$ cat config.mk
export PLATFORM = asap7
export DESIGN_NAME = prio_arbiter
export DESIGN_NICKNAME = d
export VERILOG_FILES = /design/src/rtl/prio_arbiter.sv
export SDC_FILE = /design/constraint.sdc
export NUM_CORES = 1
export LEC_CHECK = 0
export BUFFER_PORTS_ARGS = -buffer_cell BUFx2_ASAP7_75t_R
export CELL_PAD_IN_SITES_DETAIL_PLACEMENT = 2
export CELL_PAD_IN_SITES_GLOBAL_PLACEMENT = 2
export CORE_MARGIN = 1
export CORE_UTILIZATION = 41
export CORNER = BC
export CTS_BUF_LIST = BUFx2_ASAP7_75t_R BUFx4_ASAP7_75t_R BUFx8_ASAP7_75t_R
export DETAILED_ROUTE_END_ITERATION = 8
export GPL_TIMING_DRIVEN = 0
export PLACE_DENSITY_LB_ADDON = 0.15
export SLEW_MARGIN = 20
export SYNTH_ARGS = -nofsm -noshare
export SYNTH_HDL_FRONTEND = slang
export SYNTH_SLANG_ARGS = --single-unit
export TNS_END_PERCENT = 30
$ cat constraint.sdc
# times in ps, capacitances in fF
create_clock -name clk -period 1020 [get_ports clk]
set_clock_uncertainty 5 [all_clocks]
set_input_delay 102 -clock clk [delete_from_list [all_inputs] [get_ports clk]]
set_output_delay 102 -clock clk [all_outputs]
set_load 5 [all_outputs]
$ cat src/rtl/prio_arbiter.sv
// -----------------------------------------------------------------------------
// prio_arbiter
//   Registered priority encoder / arbiter. Selects one active request from a
//   WIDTH-bit vector, using either fixed priority (highest index wins) or
//   round-robin priority (scan upward from the last transferred grant). The
//   winner is held in an output register and released via valid/ready.
//
// Parameters
//   WIDTH        number of request lines (2..32)
//   IDXW         derived index width, $clog2(WIDTH); not overridable
//
// Ports
//   clk          clock, all state on rising edge
//   rst_n        asynchronous active-low reset
//   ena          capture enable; 0 blocks new captures
//   req          request vector, bit i = requester i
//   mode         0 = fixed priority, 1 = round-robin (sampled at capture)
//   out_ready    consumer accepts the current grant
//   out_valid    grant register holds an unconsumed grant
//   out_idx      index of the granted requester
//   out_onehot   one-hot of out_idx; zero when out_valid = 0
//   grant_count  completed-transfer counter (16 bit, wrapping)
//
// Build option
//   PRIO_ARB_STATS_EN  when defined, grant_count counts completed transfers;
//                      otherwise grant_count is tied to zero.
// -----------------------------------------------------------------------------
module prio_arbiter #(
    parameter  int WIDTH = 16,
    localparam int IDXW  = $clog2(WIDTH)
) (
    input  logic             clk,
    input  logic             rst_n,
    input  logic             ena,
    input  logic [WIDTH-1:0] req,
    input  logic             mode,
    input  logic             out_ready,
    output logic             out_valid,
    output logic [IDXW-1:0]  out_idx,
    output logic [WIDTH-1:0] out_onehot,
    output logic [15:0]      grant_count
);

    typedef enum logic {
        IDLE = 1'b0,
        HOLD = 1'b1
    } state_t;

    state_t            state;
    state_t            state_nxt;
    logic [IDXW-1:0]   last;
    logic              capture;
    logic              xfer;
    logic [IDXW-1:0]   fix_idx;
    logic [IDXW-1:0]   rr_idx;
    logic [IDXW-1:0]   rr_base;
    logic              rr_found;
    logic [IDXW-1:0]   cand;
    logic [IDXW-1:0]   win_idx;

    function automatic logic [IDXW-1:0] wrap_idx(input int unsigned p);
        return IDXW'(p % WIDTH);
    endfunction

    assign xfer    = (state == HOLD) && out_ready;
    assign capture = ena && (|req) && ((state == IDLE) || out_ready);

    // Fixed priority: the last set bit seen in an ascending scan is the highest.
    always_comb begin
        fix_idx = '0;
        for (int unsigned i = 0; i < WIDTH; i++) begin
            if (req[i]) fix_idx = IDXW'(i);
        end
    end

    // A capture in HOLD always coincides with the transfer of out_idx, so the
    // scan must start after out_idx rather than the not-yet-updated last.
    always_comb begin
        rr_base  = (state == HOLD) ? out_idx : last;
        rr_idx   = '0;
        rr_found = 1'b0;
        cand     = '0;
        for (int unsigned k = 1; k <= WIDTH; k++) begin
            cand = wrap_idx(32'(rr_base) + k);
            if (!rr_found && req[cand]) begin
                rr_idx   = cand;
                rr_found = 1'b1;
            end
        end
    end

    assign win_idx = mode ? rr_idx : fix_idx;

    always_ff @(posedge clk or negedge rst_n) begin
        if (!rst_n) state <= IDLE;
        else        state <= state_nxt;
    end

    always_comb begin
        state_nxt = state;
        case (state)
            IDLE:    if (capture) state_nxt = HOLD;
            HOLD:    if (capture)   state_nxt = HOLD;
                     else if (xfer) state_nxt = IDLE;
            default: state_nxt = IDLE;
        endcase
    end

    assign out_valid = (state == HOLD);

    always_ff @(posedge clk or negedge rst_n) begin
        if (!rst_n) begin
            out_idx    <= '0;
            out_onehot <= '0;
            last       <= IDXW'(WIDTH - 1);
        end else begin
            if (capture) begin
                out_idx    <= win_idx;
                out_onehot <= WIDTH'(1) << win_idx;
            end else if (xfer) begin
                out_onehot <= '0;
            end
            if (xfer) last <= out_idx;
        end
    end

`ifdef PRIO_ARB_STATS_EN
    always_ff @(posedge clk or negedge rst_n) begin
        if (!rst_n)    grant_count <= '0;
        else if (xfer) grant_count <= grant_count + 16'd1;
    end
`else
    assign grant_count = '0;
`endif

endmodule

==> results.cfg, run 1 <==
[sta]
relSlewSlack = 0.7040
rsz0062_at_grt = false
post-route-period-util = 0.4747
slew_violations = 0
finalHoldViolations = 0
fmax_mhz = 2065
setup_tns_ps = 0
min_period_ps = 484.2
hold_ws_ps = 33.97
worst_slew_pin_slew_ps = 94.73
setup_viol_count_final = 0

[logic_synthesis]
synth.avg_cell_area_um2 = 0.1175
ys_top_cells_by_count = 43 x AO21x1, 36 x INVx1, 30 x BUFx2, 30 x OR2x2
synth_flop_cell = DFFASRHQNx1
synth-seq-cells = 25
synth_top_cells_by_area = DFFASRHQNx1 16%, AO21x1 6.4%, OA21x2 5.0%
synthArstFlopShare = 1.000
yosysTopAreaCell = DFFASRHQNx1
netlist.area_leader.share = 0.1616
synth-seq-area-share = 0.1616
synthMostInstantiatedCell = AO21x1
yosys_warnings = 1
synth_cells = 499
yosysUniqueCellTypes = 40
synth_area_um2 = 58.66

[clock_tree]
cts_tree = built
htree_levels = 1
cts_root_buffer = BUFx4
cts_resized = 0
clock_sinks = 25
clk_pin_slew_ps = 22
cts_setup_buffers = 0
ctsLongestPathBuffers = 2
cts_buffers = 3
insertion_delay_ps = 41
cts_hold_buf = 0

[floorplan]
dieArea_um2 = 194.9
core_area_um2 = 141.8
ioPinCount = 58
core.rowCount = 44
start_util = 0.4137
die_h_um = 13.96
die_w_um = 13.96

[pwr]
p_switching_w = 0.0003828
ir_worst_vdd_mv = 1.750
power.share.sequential = 0.079
power_leakage_nw = 38.35
p_comb_frac = 0.893
powerDensity_mw_per_mm2 = 10880
p_sw_frac = 0.5318
clock_power_share = 0.028
p_int_w = 0.0003370

[final_layout]
area_delta_synth_final_pct = 12.80
drive_above_1_share = 0.4096
fin_nets = 603
fillers = 995
seqCellArea_um2 = 9.477
diodes = 0
multiInputGateArea_um2 = 43.77

[setup_path]
crit_path_max_fanout = 10
cp_cell_sequence = BUFx6f -> NAND2x2 -> OAI21x1 -> BUFx2 -> AO21x1 -> OR2x2 -> AND4x1 -> AO221x1 -> OR4x1 -> BUFx6f -> OR4x1 -> OA211x2 -> AO221x1 -> OR3x1 -> OAI22x1
worst-path-buf-inv = 3
startpoint_type = register
critical_path.max_stage_delay_ps = 63
worstSetupPathType = reg -> reg
crit_arrival_ps = 507
crit_path_top_delay_cell = DFFASRHQNx1
rrSetupSlack_ps = 536
crit_path_end_kind = register
path_delay_family = compound AO/OA/AOI/OAI gates
cp.required_ps = 1043

[grt]
grt_pass1_vias = 5111
grt_use_total = 0.1118
grt-ovfl-total = 0
grt_max_degree = 26
grt_first_pass_wirelength_um = 2777

[placement]
portBuffers = 39
globalplace.congestion = 0.5747
dp_hpwl_um = 1494

[detailed_routing]
vias = 5377
drcViolationCount = 0
dr.pass1.iters = 4
wl_per_cell_um = 2.695
first_iter_violations = 114
vias_per_cell = 8.037
drt-total-wl_um = 1803
antenna_left = 0

[hold_path]
hold_path.class = reg -> reg

[run]
cap_violations = 0

[outcome]
status = complete, no violations
## worst reg2reg max path: stages (launching register included)
cell and delay [ps]:
DFFASRHQNx1 63, BUFx6f 26, NAND2x2 19, OAI21x1 21
BUFx2 30, AO21x1 30, OR2x2 25, AND4x1 18
AO221x1 38, OR4x1 42, BUFx6f 22, OR4x1 23
OA211x2 30, AO221x1 35, OR3x1 30, OAI22x1 13
## through the flow
stage          worst slack, ps  total power (W)  utilization  cells  area (um^2)
6_report                 535.8        0.0007198       0.4667    669        66.16
5_1_grt                  522.6        0.0007454       0.4667    669        66.16
4_1_cts                  539.3        0.0007169       0.4667    669        66.16
3_5_place_dp             536.9        0.0006962       0.4639    665        65.77
3_3_place_gp             539.6        0.0006859       0.4639    665        65.77
2_1_floorplan            574.1        0.0006070            -    538        60.36
## routing by layer
metal | wire length (um) | up-vias | track usage | part of all wire
M3 | 931 | 295 | 0.2439 | 0.52
M6 | 0 | 0 | 0 | 0
M4 | 143 | 49 | 0.01368 | 0.079
M2 | 694 | 3036 | 0.2624 | 0.38
M7 | 0 | - | 0 | 0
M1 | - | 1997 | - | -
M5 | 33 | 0 | 0.01408 | 0.018
## registers in the layout, summed over array words and instances, names as in the netlist
signal      count
out_onehot     16
out_idx         4
last            4
out_valid       1
## placed cells by master (no fill, tap or decap), types with 23 or more instances in the layout
cell          n
AND2x2       29
INVx1        36
DFFASRHQNx1  25
OA211x2      23
OA21x2       29
OR3x1        26
BUFx2        69
TIEHIx1      25
AO21x1       43
OR2x2        30
## layout make-up
type | instances | share of cell area
buffer | 44 | 0.05553
clock buffer | 3 | 0.004628
clock inverter | 1 | 0.001322
inverter | 37 | 0.02490
multi-input combinational | 391 | 0.6615
sequential | 25 | 0.1432
tap | 88 | 0.03878
tie | 41 | 0.02710
timing repair buffer | 39 | 0.04297
## logic make-up after synthesis
| kind of cell | after synthesis | share of synthesized area |
|---|---|---|
| xor gates and xnor gates | 16 | 0.04375 |
| and+or+nand+nor | 194 | 0.3179 |
| DFF | 25 | 0.1616 |
| buffers and inverters | 81 | 0.09073 |
| AOI/OAI and AO/OA | 181 | 0.3845 |
| other | 2 | 0.001491 |
## power by group through the flow
stage               combinational, W  sequential (W)  clock [W]
floorplan                   0.000551       0.0000564          0
CTS                         0.000640       0.0000567  0.0000204
detailed placement          0.000639       0.0000576          0
global placement            0.000629       0.0000573          0
global route                0.000666       0.0000574  0.0000216
finish                      0.000643       0.0000566  0.0000203
## final timing paths
check / depth (start not counted) / end / from
worst max-delay path: 15 / out_onehot[10] / out_valid
worst min-delay path: 1 / out_onehot[10] / out_onehot[10]
worst max register to register: 15 / out_onehot[10] / out_valid
worst min register to register: 1 / out_onehot[10] / out_onehot[10]
max in group asynchronous: 1 / last[2] / rst_n
min in group asynchronous: 1 / out_idx[0] / rst_n
No activity file was read; power rests on OpenSTA's default activity.
==> run 2, diff against run 1 <==
- CORE_UTILIZATION: 41 -> 39
- clock period: 1020 -> 455 ps (I/O delays scaled with it)
==> run 2 against run 1 <==
  * Sequential share of layout area shrank 0.65 points
  * Power rose by 130%
  * Final cell count increased by 3.7%
  * Largest power group unchanged
==> results.cfg, run 2 (synthesized netlist as in run 1, its figures left out) <==
[outcome]
status = complete, no violations

[sta]
post-route-period-util = 0.9972
slew_violations = 0
relSlewSlack = 0.7201
min_period_ps = 453.7
setup_viol_count_final = 0
hold_ws_ps = 8.499
worst_slew_pin_slew_ps = 89.58
finalHoldViolations = 0
fmax_mhz = 2204
rsz0062_at_grt = true
setup_tns_ps = 0

[final_layout]
area_delta_synth_final_pct = 18.17
fin_nets = 626
top_register = out_onehot
fin_util = 0.4675
diodes = 0
largest_reg_flops = 16
final_cell_mix = 66 x BUFx2, 37 x AO21x1, 35 x INVx1, 30 x OR2x2
drive_above_1_share = 0.4586
largestRegisters = out_onehot x16, last x4, out_idx x4
fillers = 1037
final_common_cell = BUFx2
final_cell_area_um2 = 69.31

[setup_path]
startpoint_type = register
rrSetupSlack_ps = 1
cp.required_ps = 479
crit_arrival_ps = 478
worstSetupPathType = reg -> reg
crit_path_max_fanout = 10
crit-reg2reg-launch = out_valid
crit_path_end_kind = register
rr_worst_depth = 16
reg2reg_to = out_onehot[10]

[pwr]
ir_worst_vdd_mv = 3.724
power.total_w = 0.001691
power_leakage_nw = 41.83
powerDensity_mw_per_mm2 = 24400

[placement]
dp_hpwl_um = 1489
globalplace.congestion = 0.5745
portBuffers = 39
dpl-instance-area_um2 = 65.83

[floorplan]
dieArea_um2 = 203.4
core_area_um2 = 148.3
die_h_um = 14.26
core.rowCount = 45
die_w_um = 14.26
ioPinCount = 58
start_util = 0.3956

[clock_tree]
htree_levels = 1
insertion_delay_ps = 42
cts_root_buffer = BUFx4
cts_buffers = 3
clock_sinks = 25
cts_tree = built
clk_pin_slew_ps = 22
ctsLongestPathBuffers = 2

[grt]
grt_first_pass_wirelength_um = 2769
grt_pass1_vias = 5172
grt_use_total = 0.1045
grt_max_degree = 26
grt-ovfl-total = 0

[detailed_routing]
drt-m2-wl_um = 701
wl_per_cell_um = 2.621
routed.top_layer = M5
dr.pass1.iters = 5
routed-wl-m3_um = 950
vias_per_cell = 7.890
antenna_left = 0
first_iter_violations = 169
vias = 5476
drcViolationCount = 0
wl_m4_um = 140
drt-total-wl_um = 1819

[hold_path]
hold_path.class = in -> async

[run]
cap_violations = 0
-- run 2: repair_timing --
item	in CTS	in global routing
gates cloned	2	1
pin swaps	2	12
endpoints found under the setup margin	17	17
setup buffers	7	13
hold buffers	0	0
gates resized for setup	12	19
-- run 2: layer usage --
metal / vias up / global-route usage
M4: 35 / 0.01377
M2: 3098 / 0.2466
M1: 2043 / -
M6: 0 / 0
M5: 0 / 0.01216
M3: 300 / 0.2273
M7: - / 0
-- run 2: worst max-delay path, stage by stage (launching register included) --
cell,delay (ps)
DFFASRHQNx1,57
BUFx6f,20
INVx3,8
AO21x2,27
BUFx6f,20
BUFx4f,19
AO21x1,26
AND4x2,19
OA21x2,21
OR4x1,30
OR4x1,35
BUFx6f,20
OR4x1,22
OA211x2,31
AO221x2,32
OR3x1,27
OAI22x1,13
-- run 2: final cells by class --
class / instances / area (um^2) / area share
clock buffer: 3 / 0.3062 / 0.004417
clock inverter: 1 / 0.08748 / 0.001262
timing repair buffer: 62 / 4.928 / 0.07110
inverter: 37 / 1.662 / 0.02398
multi-input combinational: 391 / 44.41 / 0.6407
tap: 90 / 2.624 / 0.03786
tie: 41 / 1.793 / 0.02587
buffer: 44 / 4.024 / 0.05806
sequential: 25 / 9.477 / 0.1367
-- run 2: through the flow --
step	instances	worst slack, ps
after detailed placement	667	-24.84
after global routing	694	-7.723
final	694	1.262
after floorplan	538	19.75
after CTS	680	0.1084
after global placement	667	-22.76
-- run 2: worst max path at each step --
stage	startpoint	end	slack [ps]
6_report	out_valid	out_onehot[10]	1
5_1_grt	out_valid	out_onehot[14]	-8
4_1_cts	out_valid	out_onehot[10]	0.1
3_5_place_dp	out_valid	out_onehot[10]	-25
3_3_place_gp	out_valid	out_onehot[10]	-23
2_1_floorplan	out_valid	out_onehot[10]	20
-- run 2: where the power goes --
| group | switching, W | internal (W) |
|---|---|---|
| logic | 0.000828 | 0.000691 |
| clock network | 0.0000280 | 0.0000174 |
| registers | 0.0000200 | 0.000107 |
==> run 3, diff against run 2 <==
- CORE_UTILIZATION: 39 -> 35
- clock period: 455 -> 400 ps (I/O delays scaled with it)
==> run 3 against run 2 <==
  * Combinational power grew 23%
  * Highest routed layer unchanged
  * Maximum frequency increased by 1.1%
  * The run now ends with setup timing unresolved
  * Critical endpoint unchanged
  * Worst setup slack worse by 50 ps
  * Flip-flop and latch count stayed put
==> results.cfg, run 3 (synthesized netlist as in run 1, its figures left out) <==
[setup_path]
crit_path_end_kind = register
startpoint_type = register
cp.required_ps = 423
worstSetupPathType = reg -> reg
crit_path_max_fanout = 7
rr_worst_depth = 16
crit_arrival_ps = 471

[placement]
globalplace.congestion = 0.5817
portBuffers = 39
dp_hpwl_um = 1514
dp_slack_ps = -74.35

[detailed_routing]
wl_per_cell_um = 2.698
drt-total-wl_um = 1959
routed-wl-m3_um = 1043
first_iter_violations = 143
wl_m4_um = 122
antenna_left = 0
routed.top_layer = M5
dr.pass1.iters = 4
drt-m2-wl_um = 769
vias = 5660
vias_per_cell = 7.796
drcViolationCount = 0

[sta]
relSlewSlack = 0.7237
fmax_mhz = 2228
min_period_ps = 448.9
slew_violations = 0
rsz0062_at_grt = true
hold_ws_ps = 2.969
post-route-period-util = 1.122
finalHoldViolations = 0
worst_slack_ps = -48.86
setup_viol_count_final = 20
worst_slew_pin_slew_ps = 88.42

[final_layout]
diodes = 0
final_common_cell = BUFx2
top_register = out_onehot
fin_nets = 654
final_cell_mix = 66 x BUFx2, 44 x BUFx3, 38 x AO21x1, 35 x INVx1, 30 x OR2x2
largestRegisters = out_onehot x16, last x4, out_idx x4
largest_reg_flops = 16
drive_above_1_share = 0.4905
area_delta_synth_final_pct = 24.78

[floorplan]
ioPinCount = 58
core.rowCount = 47
core_area_um2 = 163.8
dieArea_um2 = 223.4
die_h_um = 14.95
start_util = 0.3581
die_w_um = 14.95

[outcome]
violations = setup timing
status = finished with violations

[pwr]
power_leakage_nw = 45.96
clock_power_share = 0.025
p_switching_w = 0.001034
p_sw_frac = 0.5011
power.share.sequential = 0.070
powerDensity_mw_per_mm2 = 28190
power.total_w = 0.002063
ir_worst_vdd_mv = 5.202
p_int_w = 0.001029
p_comb_frac = 0.906

[grt]
grt_pass1_vias = 5241
grt_first_pass_wirelength_um = 2834
grt_use_total = 0.09960
grt-ovfl-total = 0
grt_max_degree = 26

[clock_tree]
htree_levels = 1
ctsLongestPathBuffers = 2
cts_tree = built
clk_pin_slew_ps = 21
cts_root_buffer = BUFx4
cts_buffers = 3
clock_sinks = 25
insertion_delay_ps = 41

[hold_path]
hold_path.class = in -> async

[run]
cap_violations = 0
run 3: power by group through the flow:
stage / logic [W] / clock network (W) / registers (W)
global placement: 0.00162 / 0 / 0.000146
floorplan: 0.00141 / 0 / 0.000144
global route: 0.00193 / 0.0000545 / 0.000146
finish: 0.00187 / 0.0000507 / 0.000144
CTS: 0.00174 / 0.0000520 / 0.000144
detailed placement: 0.00164 / 0 / 0.000147
run 3: layout make-up:
type                       instances  area [um^2]
inverter                          37        1.662
fill                            1153        90.59
timing repair buffer              91        7.698
tap                               94        2.741
sequential                        25        9.477
clock inverter                     1      0.08748
tie                               41        1.793
buffer                            43        4.520
clock buffer                       3       0.3062
multi-input combinational        391        44.91
run 3: through the flow:
step / std cells / setup TNS [ps] / utilization / cell area, um^2
after floorplan: 538 / -366.2 / - / 60.64
after global placement: 671 / -1148 / 0.4043 / 66.22
after detailed placement: 671 / -1222 / 0.4043 / 66.22
after CTS: 699 / -752.7 / 0.4254 / 69.68
after global routing: 726 / -984.3 / 0.4469 / 73.19
final: 726 / -785.3 / 0.4469 / 73.19
run 3: path summary, 6_finish.rpt:
path                           startpoint        endpoint  slack, ps
max in group asynchronous           rst_n         last[2]        347
setup / recovery                out_valid  out_onehot[10]        -49
min in group clk                out_ready       out_valid         14
setup reg to reg                out_valid  out_onehot[10]        -49
hold / removal                      rst_n      out_idx[0]          3
hold reg to reg            out_onehot[10]  out_onehot[10]         34
run 3: timing repair:
action                     in CTS  in global routing
pin swaps                      25                 21
hold buffers                    0                  0
setup buffers                  20                 27
cloned                          4                  1
setup endpoints to repair      20                 20
gates resized for setup        30                 17
run 3: critical path: stages, from the launching register on:
cell,delay [ps]
DFFASRHQNx1,56
BUFx3,22
NAND2x2,13
OAI21x1,25
BUFx6f,23
BUFx3,14
AND3x4,20
XNOR2x2,22
OA21x2,17
OR4x1,28
OR4x2,39
BUFx6f,17
OR4x1,23
OA211x2,32
AO221x2,32
OR3x1,28
OAI22x1,13
run 3: routing by layer:
metal  global-route usage  up-vias
M4                0.01123       25
M5                0.01132        0
M1                      -     2099
M7                      0        -
M3                 0.2245      273
M6                      0        0
M2                 0.2279     3263
